**src/rtl/music_pkg.sv**
```systemverilog
// music_pkg: shared encodings for the music player master control unit.
//   - state_t : FSM state encoding (RESET=0, PAUSE=1, PLAY=2, NEXT=3, GAP=4)
//   - exit_t  : where NEXT goes after its single cycle
//   - num_songs(): song count derived from the song index width
package music_pkg;

  typedef enum logic [2:0] {
    ST_RESET = 3'd0,
    ST_PAUSE = 3'd1,
    ST_PLAY  = 3'd2,
    ST_NEXT  = 3'd3,
    ST_GAP   = 3'd4
  } state_t;

  typedef enum logic [1:0] {
    EXIT_PAUSE = 2'd0,
    EXIT_PLAY  = 2'd1,
    EXIT_GAP   = 2'd2
  } exit_t;

  function automatic int num_songs(input int song_bits);
    return 2 ** song_bits;
  endfunction

endpackage

```
**src/rtl/music_gap_timer.sv**
```systemverilog
// gap_timer: down-counter timing the silent gap between auto-advanced songs.
// Ports:
//   clk, reset  - clock, synchronous active-high reset (clears count)
//   load        - load load_value (takes priority over decrement)
//   clear       - abandon the count, return to 0 (priority over load)
//   load_value  - value loaded on load
//   zero        - count is 0
// The count sticks at 0 once reached, so zero stays high while idle.
module gap_timer #(
  parameter int GAP_BITS = 8
) (
  input  logic                clk,
  input  logic                reset,
  input  logic                load,
  input  logic                clear,
  input  logic [GAP_BITS-1:0] load_value,
  output logic                zero
);

  logic [GAP_BITS-1:0] count;

  always_ff @(posedge clk) begin
    if (reset || clear)  count <= '0;
    else if (load)       count <= load_value;
    else if (count != '0) count <= count - 1'b1;
  end

  assign zero = (count == '0);

endmodule

```
**src/rtl/music_mcu.sv**
```systemverilog
// music_mcu: whole-song sequencer for the music player.
// Ports:
//   clk, reset    - clock, synchronous active-high reset
//   play_button   - one-cycle pulse, toggle play/pause
//   next_button   - one-cycle pulse, skip to next song
//   repeat_mode   - level, replay current song when it finishes
//   song_done     - one-cycle pulse from song reader at end of song
//   play          - enable to song/control reader
//   reset_player  - one-cycle pulse restarting the song reader at address 0
//   song          - current song index (registered)
// play/reset_player are decoded from state; song only changes on the edge
// into NEXT or on reset.
module music_mcu
  import music_pkg::*;
#(
  parameter int SONG_BITS  = 2,
  parameter int GAP_CYCLES = 4,
  parameter int GAP_BITS   = 8
) (
  input  logic                 clk,
  input  logic                 reset,
  input  logic                 play_button,
  input  logic                 next_button,
  input  logic                 repeat_mode,
  input  logic                 song_done,
  output logic                 play,
  output logic                 reset_player,
  output logic [SONG_BITS-1:0] song
);

  localparam logic [SONG_BITS-1:0] SONG_ONE  = SONG_BITS'(1);
  localparam logic [SONG_BITS-1:0] LAST_SONG = SONG_BITS'(num_songs(SONG_BITS) - 1);
  // Counter runs GAP_CYCLES-1 .. 0, one GAP cycle per value.
  localparam logic [GAP_BITS-1:0]  GAP_LOAD  =
    (GAP_CYCLES == 0) ? '0 : GAP_BITS'(GAP_CYCLES - 1);

  state_t                 state_q, state_d;
  exit_t                  exit_q, exit_d;
  logic [SONG_BITS-1:0]   song_q, song_d;
  logic                   gap_load, gap_clear, gap_zero;

  always_ff @(posedge clk) begin
    if (reset) begin
      state_q <= ST_RESET;
      exit_q  <= EXIT_PAUSE;
      song_q  <= '0;
    end else begin
      state_q <= state_d;
      exit_q  <= exit_d;
      song_q  <= song_d;
    end
  end

  always_comb begin
    state_d   = state_q;
    exit_d    = exit_q;
    song_d    = song_q;
    gap_load  = 1'b0;
    gap_clear = 1'b0;
    case (state_q)
      ST_RESET: state_d = ST_PAUSE;

      ST_PAUSE: begin
        if (next_button) begin
          state_d = ST_NEXT;
          song_d  = song_q + SONG_ONE;
          exit_d  = EXIT_PAUSE;
        end else if (play_button) begin
          state_d = ST_PLAY;
        end
      end

      ST_PLAY: begin
        if (song_done) begin
          state_d = ST_NEXT;
          if (repeat_mode) begin
            exit_d = EXIT_GAP;
          end else if (song_q != LAST_SONG) begin
            song_d = song_q + SONG_ONE;
            exit_d = EXIT_GAP;
          end else begin
            // End of playlist: rewind and stop.
            song_d = '0;
            exit_d = EXIT_PAUSE;
          end
        end else if (next_button) begin
          state_d = ST_NEXT;
          song_d  = song_q + SONG_ONE;
          exit_d  = EXIT_PLAY;
        end else if (play_button) begin
          state_d = ST_PAUSE;
        end
      end

      ST_NEXT: begin
        case (exit_q)
          EXIT_PLAY:  state_d = ST_PLAY;
          EXIT_GAP: begin
            if (GAP_CYCLES == 0) begin
              state_d = ST_PLAY;
            end else begin
              state_d  = ST_GAP;
              gap_load = 1'b1;
            end
          end
          default:    state_d = ST_PAUSE;
        endcase
      end

      ST_GAP: begin
        // next_button and song_done are deliberately ignored here.
        if (play_button) begin
          state_d   = ST_PAUSE;
          gap_clear = 1'b1;
        end else if (gap_zero) begin
          state_d = ST_PLAY;
        end
      end

      default: state_d = ST_RESET;
    endcase
  end

  gap_timer #(
    .GAP_BITS (GAP_BITS)
  ) u_gap_timer (
    .clk        (clk),
    .reset      (reset),
    .load       (gap_load),
    .clear      (gap_clear),
    .load_value (GAP_LOAD),
    .zero       (gap_zero)
  );

  assign play         = (state_q == ST_PLAY);
  assign reset_player = (state_q == ST_RESET) || (state_q == ST_NEXT);
  assign song         = song_q;

endmodule

```
**config.mk**
```make
export PLATFORM = ihp-sg13g2
export DESIGN_NAME = music_mcu
export DESIGN_NICKNAME = d
export VERILOG_FILES = /design/src/rtl/music_pkg.sv /design/src/rtl/music_gap_timer.sv /design/src/rtl/music_mcu.sv
export SDC_FILE = /design/constraint.sdc
export NUM_CORES = 1
export LEC_CHECK = 0
export BUFFER_PORTS_ARGS = -buffer_cell sg13g2_buf_1
export CAP_MARGIN = 20
export CORE_AREA = 18 18 81 84
export CTS_BUF_LIST = sg13g2_buf_8
export CTS_CLUSTER_DIAMETER = 120
export CTS_CLUSTER_SIZE = 8
export DETAILED_ROUTE_END_ITERATION = 8
export DIE_AREA = 0 0 99 102
export GPL_TIMING_DRIVEN = 1
export HOLD_SLACK_MARGIN = 0.06
export SLEW_MARGIN = 40
export SYNTH_ARGS = -nofsm -noshare
export SYNTH_HDL_FRONTEND = slang
export SYNTH_SLANG_ARGS = --single-unit
```
**constraint.sdc**
```tcl
create_clock -name clk -period 2.1 [get_ports clk]
set_input_delay 0.42 -clock clk [delete_from_list [all_inputs] [get_ports clk]]
set_output_delay 0.42 -clock clk [all_outputs]
set_load 0.005 [all_outputs]
```
==> out/metrics.yaml, run 1 <==
outcome:
  status: "finished, final reports clean"
synthesis:
  ys_ff_latch: 15
  yosysSeqAreaShare_pct: 45.9
  syn_inst: 104
  syn_avg_cell_area_um2: 15.4
  synth_flop_cell: "dfrbpq_1"
  yosysUniqueCellTypes: 27
  yosysWarnings: 1
  yosysTopAreaCellShare_pct: 45.9
  ys_top_cells_by_count: "a21oi_1, dfrbpq_1, nor2_1"
  yosys-top-cells-area: "dfrbpq_1, a21oi_1, nor3_1"
  synth.most_common_cell: "a21oi_1"
  syn_area_mm2: 0.00160
  yosysTopAreaCell: "dfrbpq_1"
floorplan:
  dieArea_mm2: 0.0101
  ios: 10
  die_h_um: 102
  initial_utilization_pct: 40.0
  fp.dieW_um: 99
  taps: 0
  rows: 17
  core_mm2: 0.00401
sta:
  finalWorstSetupSlack_ns: 0.889
  min_period_ns: 1.21
  drv_slew: 0
  tightest_slew_ns: 0.214
  rsz0062_at_grt: "false"
  finalCritPeriodShare_pct: 57.7
  finalHoldViolCount: 0
  setup_violations: 0
  fmax_mhz: 826
  fin_skew_ns: 0.00239
  drv_fanout: 0
  tns_ns: 0
  slew_headroom_pct: 91.5
detailed_routing:
  drt-initial-drc-count: 83
  routed-via-count: 746
  drtPass1Iterations: 4
  wl_metal2_mm: 1.40
  drcViolationCount: 0
  wl_metal3_mm: 1.01
  drt-wirelength-per-cell_um: 18.7
  route.metal4.wl_um: 96
  drtAntennaViolNets: 0
  routed_via_density: 5.57
  routed_wl_mm: 2.50
setup_path:
  rr_endpoint: "song[1]"
  cp.arrival_ns: 0.79
  crit_type: "reg -> out"
  crit_path_max_fanout: 8
  startpoint: "state_q[1]"
  endpoint: "play"
  rr_worst_depth: 6
  crit_path_start_kind: "register"
  reg2reg_from: "state_q[1]"
  cp.required_ns: 1.68
  rrSetupSlack_ns: 1.03
  crit_path_end_kind: "primary output"
clock_tree:
  clockBufferDepth: 2
  cts.clk_slew.worst_paths_ns: 0.02
  cts_root_buf: "buf_8"
  ctsHoldBuffers: 0
  htreeDepth: 2
  cts_tree: "built"
  cts.repair.resized: 0
  cts_made_buffers: 5
  clock_latency_ns: 0.14
  clock_sinks: 15
  cts_setup_buffers: 0
layout:
  areaGrowthSynthToFinish_pct: 17.4
  nets: 141
  stdcell_count: 134
  diodes: 0
  final_util_pct: 46.9
  drive_above_1_share_pct: 6.72
place:
  pre_cts_ws_ns: 0.904
  port_buffers: 9
  dp_cells: 128
  gp_congestion: 0.475
  dp_hpwl_mm: 1.97
power:
  total_power_uw: 884
  p_leak_nw: 138
  power_density_mw_per_mm2: 470
  ir_drop_v: 0.00261
min_path:
  hold_class: "reg -> reg"
global_route:
  grt_pass1_vias: 794
  grt_pass1_wl_mm: 4.51
  overflow: 0
  grt_util_all_layers_pct: 4.15
  antenna_found_initial: 0
  grt_max_degree: 9
flow_run:
  cap_violations: 0
-- cell type report --
type                    instances  area, µm²
inverters                       6       32.7
fillers                       250       2130
clock inverters                 1       5.44
clock buffers                   5        118
repair buffers                 12       87.1
multi-input cells              80        795
tie cells                      15        109
flip-flops and latches         15        735
-- worst max-delay path: stages, from the launching register on --
cell	delay [ns]
dfrbpq_1	0.18
buf_1	0.15
nand2b_1	0.11
nor2_1	0.11
buf_1	0.11
-- layer usage --
metal | GRT usage [%] | part of all wire, % | vias up
Metal3 | 5.83 | 40 | 18
Metal4 | 0.188 | 3.8 | 0
Metal2 | 11.1 | 56 | 314
Metal1 | - | - | 414
Metal5 | 0 | 0 | -
-- flip-flops by register name (all words and copies together), names as in the netlist --
register and count:
exit_q 2, song 2, state_q 3, u_gap_timer.count 8
-- report_power, final --
| group | internal [mW] | total [mW] | switching [mW] |
|---|---|---|---|
| Clock | 0.176 | 0.257 | 0.0803 |
| Sequential | 0.441 | 0.467 | 0.0266 |
| Combinational | 0.0723 | 0.160 | 0.0878 |
-- metrics by stage --
stage | area [µm²] | hold slack (ns)
5_1_grt | 1880 | 0.321
3_3_place_gp | 1760 | 0.290
4_1_cts | 1880 | 0.310
3_5_place_dp | 1760 | 0.303
6_report | 1880 | 0.308
2_1_floorplan | 1700 | 0.277
-- cells by family (layout without fill, tap and decap cells) --
group           count (synthesis)  count (layout)  share of synthesized area [%]
xor+xnor                        4               4                           3.62
simple gates                   53              53                           31.9
buf+inv                         8              24                           4.08
flops                          15              15                           45.9
compound gates                 22              22                           12.9
mux                             1               1                           1.13
other cells                     1              15                          0.453
-- cells in the final DEF (no fill, tap or decap), drive strengths merged --
cell / synthesis / routed
a21oi: 16 / 16
a221oi: 1 / 1
a22oi: 1 / 1
and2: 1 / 1
and3: 1 / 1
buf: 2 / 17
dfrbpq: 15 / 15
inv: 6 / 7
mux2: 1 / 1
nand2: 6 / 6
nand2b: 6 / 6
nand3: 2 / 2
nand3b: 3 / 3
nor2: 11 / 11
nor2b: 6 / 6
nor3: 11 / 11
nor4: 2 / 2
o21ai: 4 / 4
or2: 2 / 2
or3: 1 / 1
or4: 1 / 1
tiehi: 1 / 15
xnor2: 2 / 2
xor2: 2 / 2
-- worst min path at each step --
stage	start	endpoint	cells past startpoint
floorplan	u_gap_timer.count[7]	u_gap_timer.count[7]	2
global placement	u_gap_timer.count[7]	u_gap_timer.count[7]	2
detailed placement	u_gap_timer.count[7]	u_gap_timer.count[7]	2
CTS	u_gap_timer.count[7]	u_gap_timer.count[7]	2
global route	state_q[1]	state_q[1]	2
finish	u_gap_timer.count[7]	u_gap_timer.count[7]	2
Power figures use the tool's default switching activity.
==> run 2, diff against run 1 <==
Settings changed: ABC_AREA set to 1.
Clock period 2.1 ns to 1.2 ns, I/O delays scaled along.
==> out/metrics.yaml, run 2 <==
sta:
  fmax_mhz: 929
  setup_violations: 0  # unchanged
  fin_skew_ns: 0.00220  # -0.000191 ns
  rsz0062_at_grt: "false"
  min_period_ns: 1.08
  drv_slew: 0  # unchanged
  tightest_slew_ns: 0.258  # +0.0446 ns
  finalHoldViolCount: 0  # unchanged
  slew_headroom_pct: 89.7  # -1.8 points
  finalCritPeriodShare_pct: 89.7
  finalWorstSetupSlack_ns: 0.124  # -0.765 ns
  tns_ns: 0  # unchanged
  drv_fanout: 0  # unchanged
floorplan:
  dieArea_mm2: 0.0101  # unchanged
  ios: 10  # unchanged
  fp.dieW_um: 99  # unchanged
  die_h_um: 102  # unchanged
  rows: 17  # unchanged
  taps: 0  # unchanged
  core_mm2: 0.00401  # unchanged
  initial_utilization_pct: 38.0  # -1.9 points
global_route:
  antenna_found_initial: 0  # unchanged
  grt_util_all_layers_pct: 3.70  # -0.45 points
  grt_max_degree: 8  # -1
  grt_pass1_vias: 736  # -7.3%
  grt_pass1_wl_mm: 4.00  # -11%
  overflow: 0  # unchanged
synthesis:
  syn_avg_cell_area_um2: 13.7  # -11%
  yosysTopAreaCellShare_pct: 48.2  # +2.3 points
  yosysUniqueCellTypes: 19  # -30%
  synth_compound_area_share_pct: 11.4  # -1.5 points
  yosys-top-cells-area: "dfrbpq_1, nand2_1, inv_1"
  yosysWarnings: 1  # unchanged
  synth_xor_area_share_pct: 0.952  # -2.7 points
  yosysTopAreaCell: "dfrbpq_1"
  synth.most_common_cell: "nand2_1"
  syn_area_mm2: 0.00152  # -4.9%
  synthMuxAreaShare_pct: 0  # -1.1 points
  ys_ff_latch: 15  # unchanged
  ys_top_cells_by_count: "nand2_1, inv_1, dfrbpq_1"
  synth_comb_area_leader: "simple AND/OR/NAND/NOR gates"
  synth-simple-area-share_pct: 31.4  # -0.51 points
  synth_flop_cell: "dfrbpq_1"
  yosysSeqAreaShare_pct: 48.2  # +2.3 points
  syn_inst: 111  # +6.7%
place:
  dp_hpwl_mm: 1.80  # -8.3%
  pre_cts_ws_ns: 0.0988  # -0.805 ns
  port_buffers: 9  # unchanged
  gp_congestion: 0.501  # +5.4%
  dp_cells: 134  # +4.7%
setup_path:
  crit_chain: "inv_1 > nand2_1 > inv_1 > nand3_1 > nand2_1 > nand3_1 > o21ai_1 > a21oi_1"
  rrSetupSlack_ns: 0.12  # -0.91 ns
  slowest_stage: "dfrbpq_1"
  reg2reg_from: "state_q[2]"
  cp.required_ns: 1.22  # -0.46 ns
  crit_path_start_kind: "register"
  cp_num_buf_inv: 2  # unchanged
  startpoint: "state_q[2]"
  crit_type: "reg -> reg"
  cp.arrival_ns: 1.09  # +0.30 ns
  cpPeakStageDelay_ns: 0.20  # +0.02 ns
  crit_path_end_kind: "register"
  critPathTopFamily: "simple AND/OR/NAND/NOR gates"
  crit_path_max_fanout: 4  # -4
clock_tree:
  clockBufferDepth: 2  # unchanged
  cts_root_buf: "buf_8"
  cts_tree: "built"
  ctsHoldBuffers: 0  # unchanged
  clock_latency_ns: 0.14  # about the same
  clock_sinks: 15  # unchanged
  cts.clk_slew.worst_paths_ns: 0.02  # about the same
  htreeDepth: 2  # unchanged
  cts_made_buffers: 5  # unchanged
detailed_routing:
  routed_via_density: 5.12  # -8.0%
  routed-via-count: 727  # -2.5%
  drt-initial-drc-count: 66  # -20%
  drtPass1Iterations: 4  # unchanged
  drt-wirelength-per-cell_um: 16.1  # -14%
  routed_wl_mm: 2.29  # -8.6%
  drcViolationCount: 0  # unchanged
  drtAntennaViolNets: 0  # unchanged
layout:
  nets: 149  # +5.7%
  final_cell_mix: "inv_1, nand2_1, dfrbpq_1, tiehi, a21oi_1"
  areaGrowthSynthToFinish_pct: 21.0
  largest_register_ff_count: 8  # unchanged
  top_register: "u_gap_timer.count"
  diodes: 0  # unchanged
  reg.largest.list: "u_gap_timer.count (8), state_q (3)"
  drive_above_1_share_pct: 10.6  # +3.8 points
  stdcell_count: 142  # +6.0%
  final_util_pct: 46.0  # -0.95 points
outcome:
  status: "finished, final reports clean"
flow_run:
  cap_violations: 0  # unchanged
power:
  total_power_mw: 1.66  # +88%
  p_leak_nw: 141  # +1.7%
  ir_drop_v: 0.00671  # +160%
  power_density_mw_per_mm2: 901  # +92%
min_path:
  hold_class: "in -> reg"
  min-delay-start: "reset"
[run 2: changes by cell type after synthesis, sizes merged, moves of 2 or more]
cell    before  now
xor2         2    0
nand3        2    9
nor3        11    5
a21oi       16   11
or2          2    0
inv          6   20
buf          2    0
nand2b       6    4
nand3b       3    0
nor2b        6    2
nand2        6   23
[run 2: path summary, 6_finish.rpt]
check / cells after the start / endpoint
max: 8 / song[1]
min: 2 / state_q[2]
max reg2reg: 8 / song[1]
min reg2reg: 2 / song[1]
[run 2: worst reg2reg max path: cells and delay by family (launching register included)]
kind,cells,stage delay (ns)
simple gates,4,0.41
flops,1,0.20
compound gates,2,0.19
buf+inv,2,0.15
[run 2: layout make-up]
class / count / area (µm²)
timing repair buffer: 11 / 87.1
inverter: 20 / 114
multi-input combinational: 75 / 675
tie: 15 / 109
clock buffer: 5 / 118
fill: 253 / 2170
clock inverter: 1 / 5.44
sequential: 15 / 735
[run 2: where the power goes]
group	switching, mW	internal [mW]
combinational	0.208	0.155
sequential	0.0422	0.807
clock	0.140	0.308
total	0.390	1.27
[run 2: layer usage]
layer / track usage, % / part of all wire (%) / wire (µm)
Metal2: 9.31 / 56 / 1270
Metal3: 5.83 / 42 / 971
Metal4: 0 / 2.1 / 47
Metal5: 0 / 0 / 0
[run 2: kinds of logic after synthesis]
family          count (synthesis)
flops                          15
xor+xnor                        1
buf+inv                        20
other cells                     1
simple gates                   56
compound gates                 18
[run 2: repair_timing]
action,in CTS,in global routing
setup buffers,0,2
gates resized for setup,0,1
setup endpoints to repair,0,4
[run 2: through the flow]
step / hold slack, ns / instance area, µm²
finish: 0.286 / 1840
global route: 0.299 / 1840
CTS: 0.289 / 1810
detailed placement: 0.297 / 1690
global placement: 0.294 / 1690
floorplan: 0.279 / 1630
==> run 3, diff against run 2 <==
Clock period 1.2 ns to 1.3 ns, I/O delays scaled along.
==> out/metrics.yaml, run 3 (synthesized netlist as in run 2, its figures left out) <==
place:
  post_dp_cell_area_mm2: 0.00169  # unchanged
  gp_congestion: 0.501  # about the same
  dp_hpwl_mm: 1.79  # -0.50%
  port_buffers: 9  # unchanged
detailed_routing:
  drcViolationCount: 0  # unchanged
  wl_metal3_um: 991  # +2.1%
  drt-initial-drc-count: 48  # -27%
  wl_metal2_mm: 1.20  # -5.3%
  drtPass1Iterations: 4  # unchanged
  routed_via_density: 5.34  # +4.4%
  routed_wl_mm: 2.26  # -1.4%
  drtAntennaViolNets: 0  # unchanged
  routed-via-count: 748  # +2.9%
  route.metal4.wl_um: 60  # +28%
  drt-wirelength-per-cell_um: 16.1  # about the same
global_route:
  grt_max_degree: 8  # unchanged
  antenna_found_initial: 0  # unchanged
  overflow: 0  # unchanged
  grt_pass1_wl_mm: 4.02  # +0.35%
  grt_pass1_vias: 754  # +2.4%
  grt_util_all_layers_pct: 3.73  # +0.031 points
setup_path:
  cp.arrival_ns: 1.14  # +0.05 ns
  reg2reg_from: "u_gap_timer.count[0]"
  startpoint: "u_gap_timer.count[0]"
  rr_worst_depth: 8  # unchanged
  crit_path_max_fanout: 5  # +1
  crit_path_end_kind: "register"
  cp.required_ns: 1.32  # +0.10 ns
  crit_path_start_kind: "register"
  crit_type: "reg -> reg"
sta:
  fmax_mhz: 890  # -4.2%
  tightest_slew_ns: 0.260  # +0.00149 ns
  rsz0062_at_grt: "false"
  setup_violations: 0  # unchanged
  min_period_ns: 1.12  # +0.0470 ns
  drv_slew: 0  # unchanged
  hold_slack_ns: 0.301  # +0.0149 ns
  drv_fanout: 0  # unchanged
  tns_ns: 0  # unchanged
  finalHoldViolCount: 0  # unchanged
  finalCritPeriodShare_pct: 86.4  # -3.3 points
  slew_headroom_pct: 89.6  # about the same
  fin_skew_ns: 0.00236  # +0.000164 ns
layout:
  reg.largest.list: "u_gap_timer.count (8), state_q (3)"
  final_cell_mix: "inv_1, nand2_1, dfrbpq_1, tiehi, a21oi_1"
  top_register: "u_gap_timer.count"
  multi_input_area_um2: 668  # -1.1%
  largest_register_ff_count: 8  # unchanged
  fill_cells: 250  # -1.2%
  areaGrowthSynthToFinish_pct: 19.0
  nets: 147  # -1.3%
  diodes: 0  # unchanged
  regArea_um2: 735  # unchanged
  final_area_mm2: 0.00181  # -1.6%
  drive_above_1_share_pct: 9.29  # -1.3 points
clock_tree:
  clock_sinks: 15  # unchanged
  cts.repair.resized: 0  # unchanged
  cts_setup_buffers: 0  # unchanged
  cts.clk_slew.worst_paths_ns: 0.02  # about the same
  clockBufferDepth: 2  # unchanged
  cts_tree: "built"
  cts_made_buffers: 5  # unchanged
  ctsHoldBuffers: 0  # unchanged
  htreeDepth: 2  # unchanged
  cts_root_buf: "buf_8"
  clock_latency_ns: 0.14  # about the same
floorplan:
  rows: 17  # unchanged
  die_h_um: 102  # unchanged
  core_mm2: 0.00401  # unchanged
  ios: 10  # unchanged
  dieArea_mm2: 0.0101  # unchanged
  initial_utilization_pct: 38.0  # unchanged
  fp.dieW_um: 99  # unchanged
  taps: 0  # unchanged
power:
  ir_drop_v: 0.00509  # -24%
  power_density_mw_per_mm2: 827  # -8.1%
  p_leak_nw: 144  # +2.2%
min_path:
  min-delay-start: "song[0]"
  whs_path_depth: 2  # unchanged
  hold_class: "reg -> reg"
flow_run:
  cap_violations: 0  # unchanged
outcome:
  status: "finished, final reports clean"
==> run 3: cell types whose count changed in the layout (fill, tap and decap cells not counted), sizes merged <==
cell | previous run | this run
buf | 16 | 14
==> run 3: worst paths after layout <==
path | to | slack [ns]
hold reg to reg | song[0] | 0.30
hold / removal | song[0] | 0.30
setup reg to reg | state_q[1] | 0.18
setup / recovery | state_q[1] | 0.18
==> run 3: worst max-delay path, cell delays in order (launching register included) <==
cell and delay [ns]:
dfrbpq_1 0.19, nor2_2 0.08, nand2_2 0.08, nor3_2 0.12
nand3_1 0.24, nand2_2 0.10, nand2_2 0.06, nand2_1 0.04
nor2b_2 0.09
==> run 3: through the flow <==
step / cells / setup slack, ns / util [%] / power [mW]
2_1_floorplan: 125 / 0.333 / - / 1.02
3_3_place_gp: 134 / 0.185 / 42.2 / 1.09
3_5_place_dp: 134 / 0.196 / 42.2 / 1.09
4_1_cts: 140 / 0.177 / 45.2 / 1.52
5_1_grt: 140 / 0.0588 / 45.2 / 1.59
6_report: 140 / 0.177 / 45.2 / 1.50
==> run 3: report_power, final <==
group / total, mW / switching (mW) / internal [mW]
registers: 0.783 / 0.0378 / 0.745
clock network: 0.413 / 0.129 / 0.284
logic: 0.305 / 0.186 / 0.119
total: 1.50 / 0.353 / 1.15
==> run 3: final cells by class <==
class,count,share of cell area [%]
clock buffers,5,6.50
repair buffers,9,3.60
multi-input cells,75,36.8
inverters,20,6.30
clock inverters,1,0.300
tie cells,15,6.00
flip-flops and latches,15,40.5
==> run 3: routing by layer <==
metal / vias up / part of all wire [%] / track usage, %
Metal5: - / 0 / 0
Metal1: 413 / - / -
Metal4: 0 / 2.7 / 0
Metal3: 15 / 44 / 5.87
Metal2: 320 / 53 / 9.40
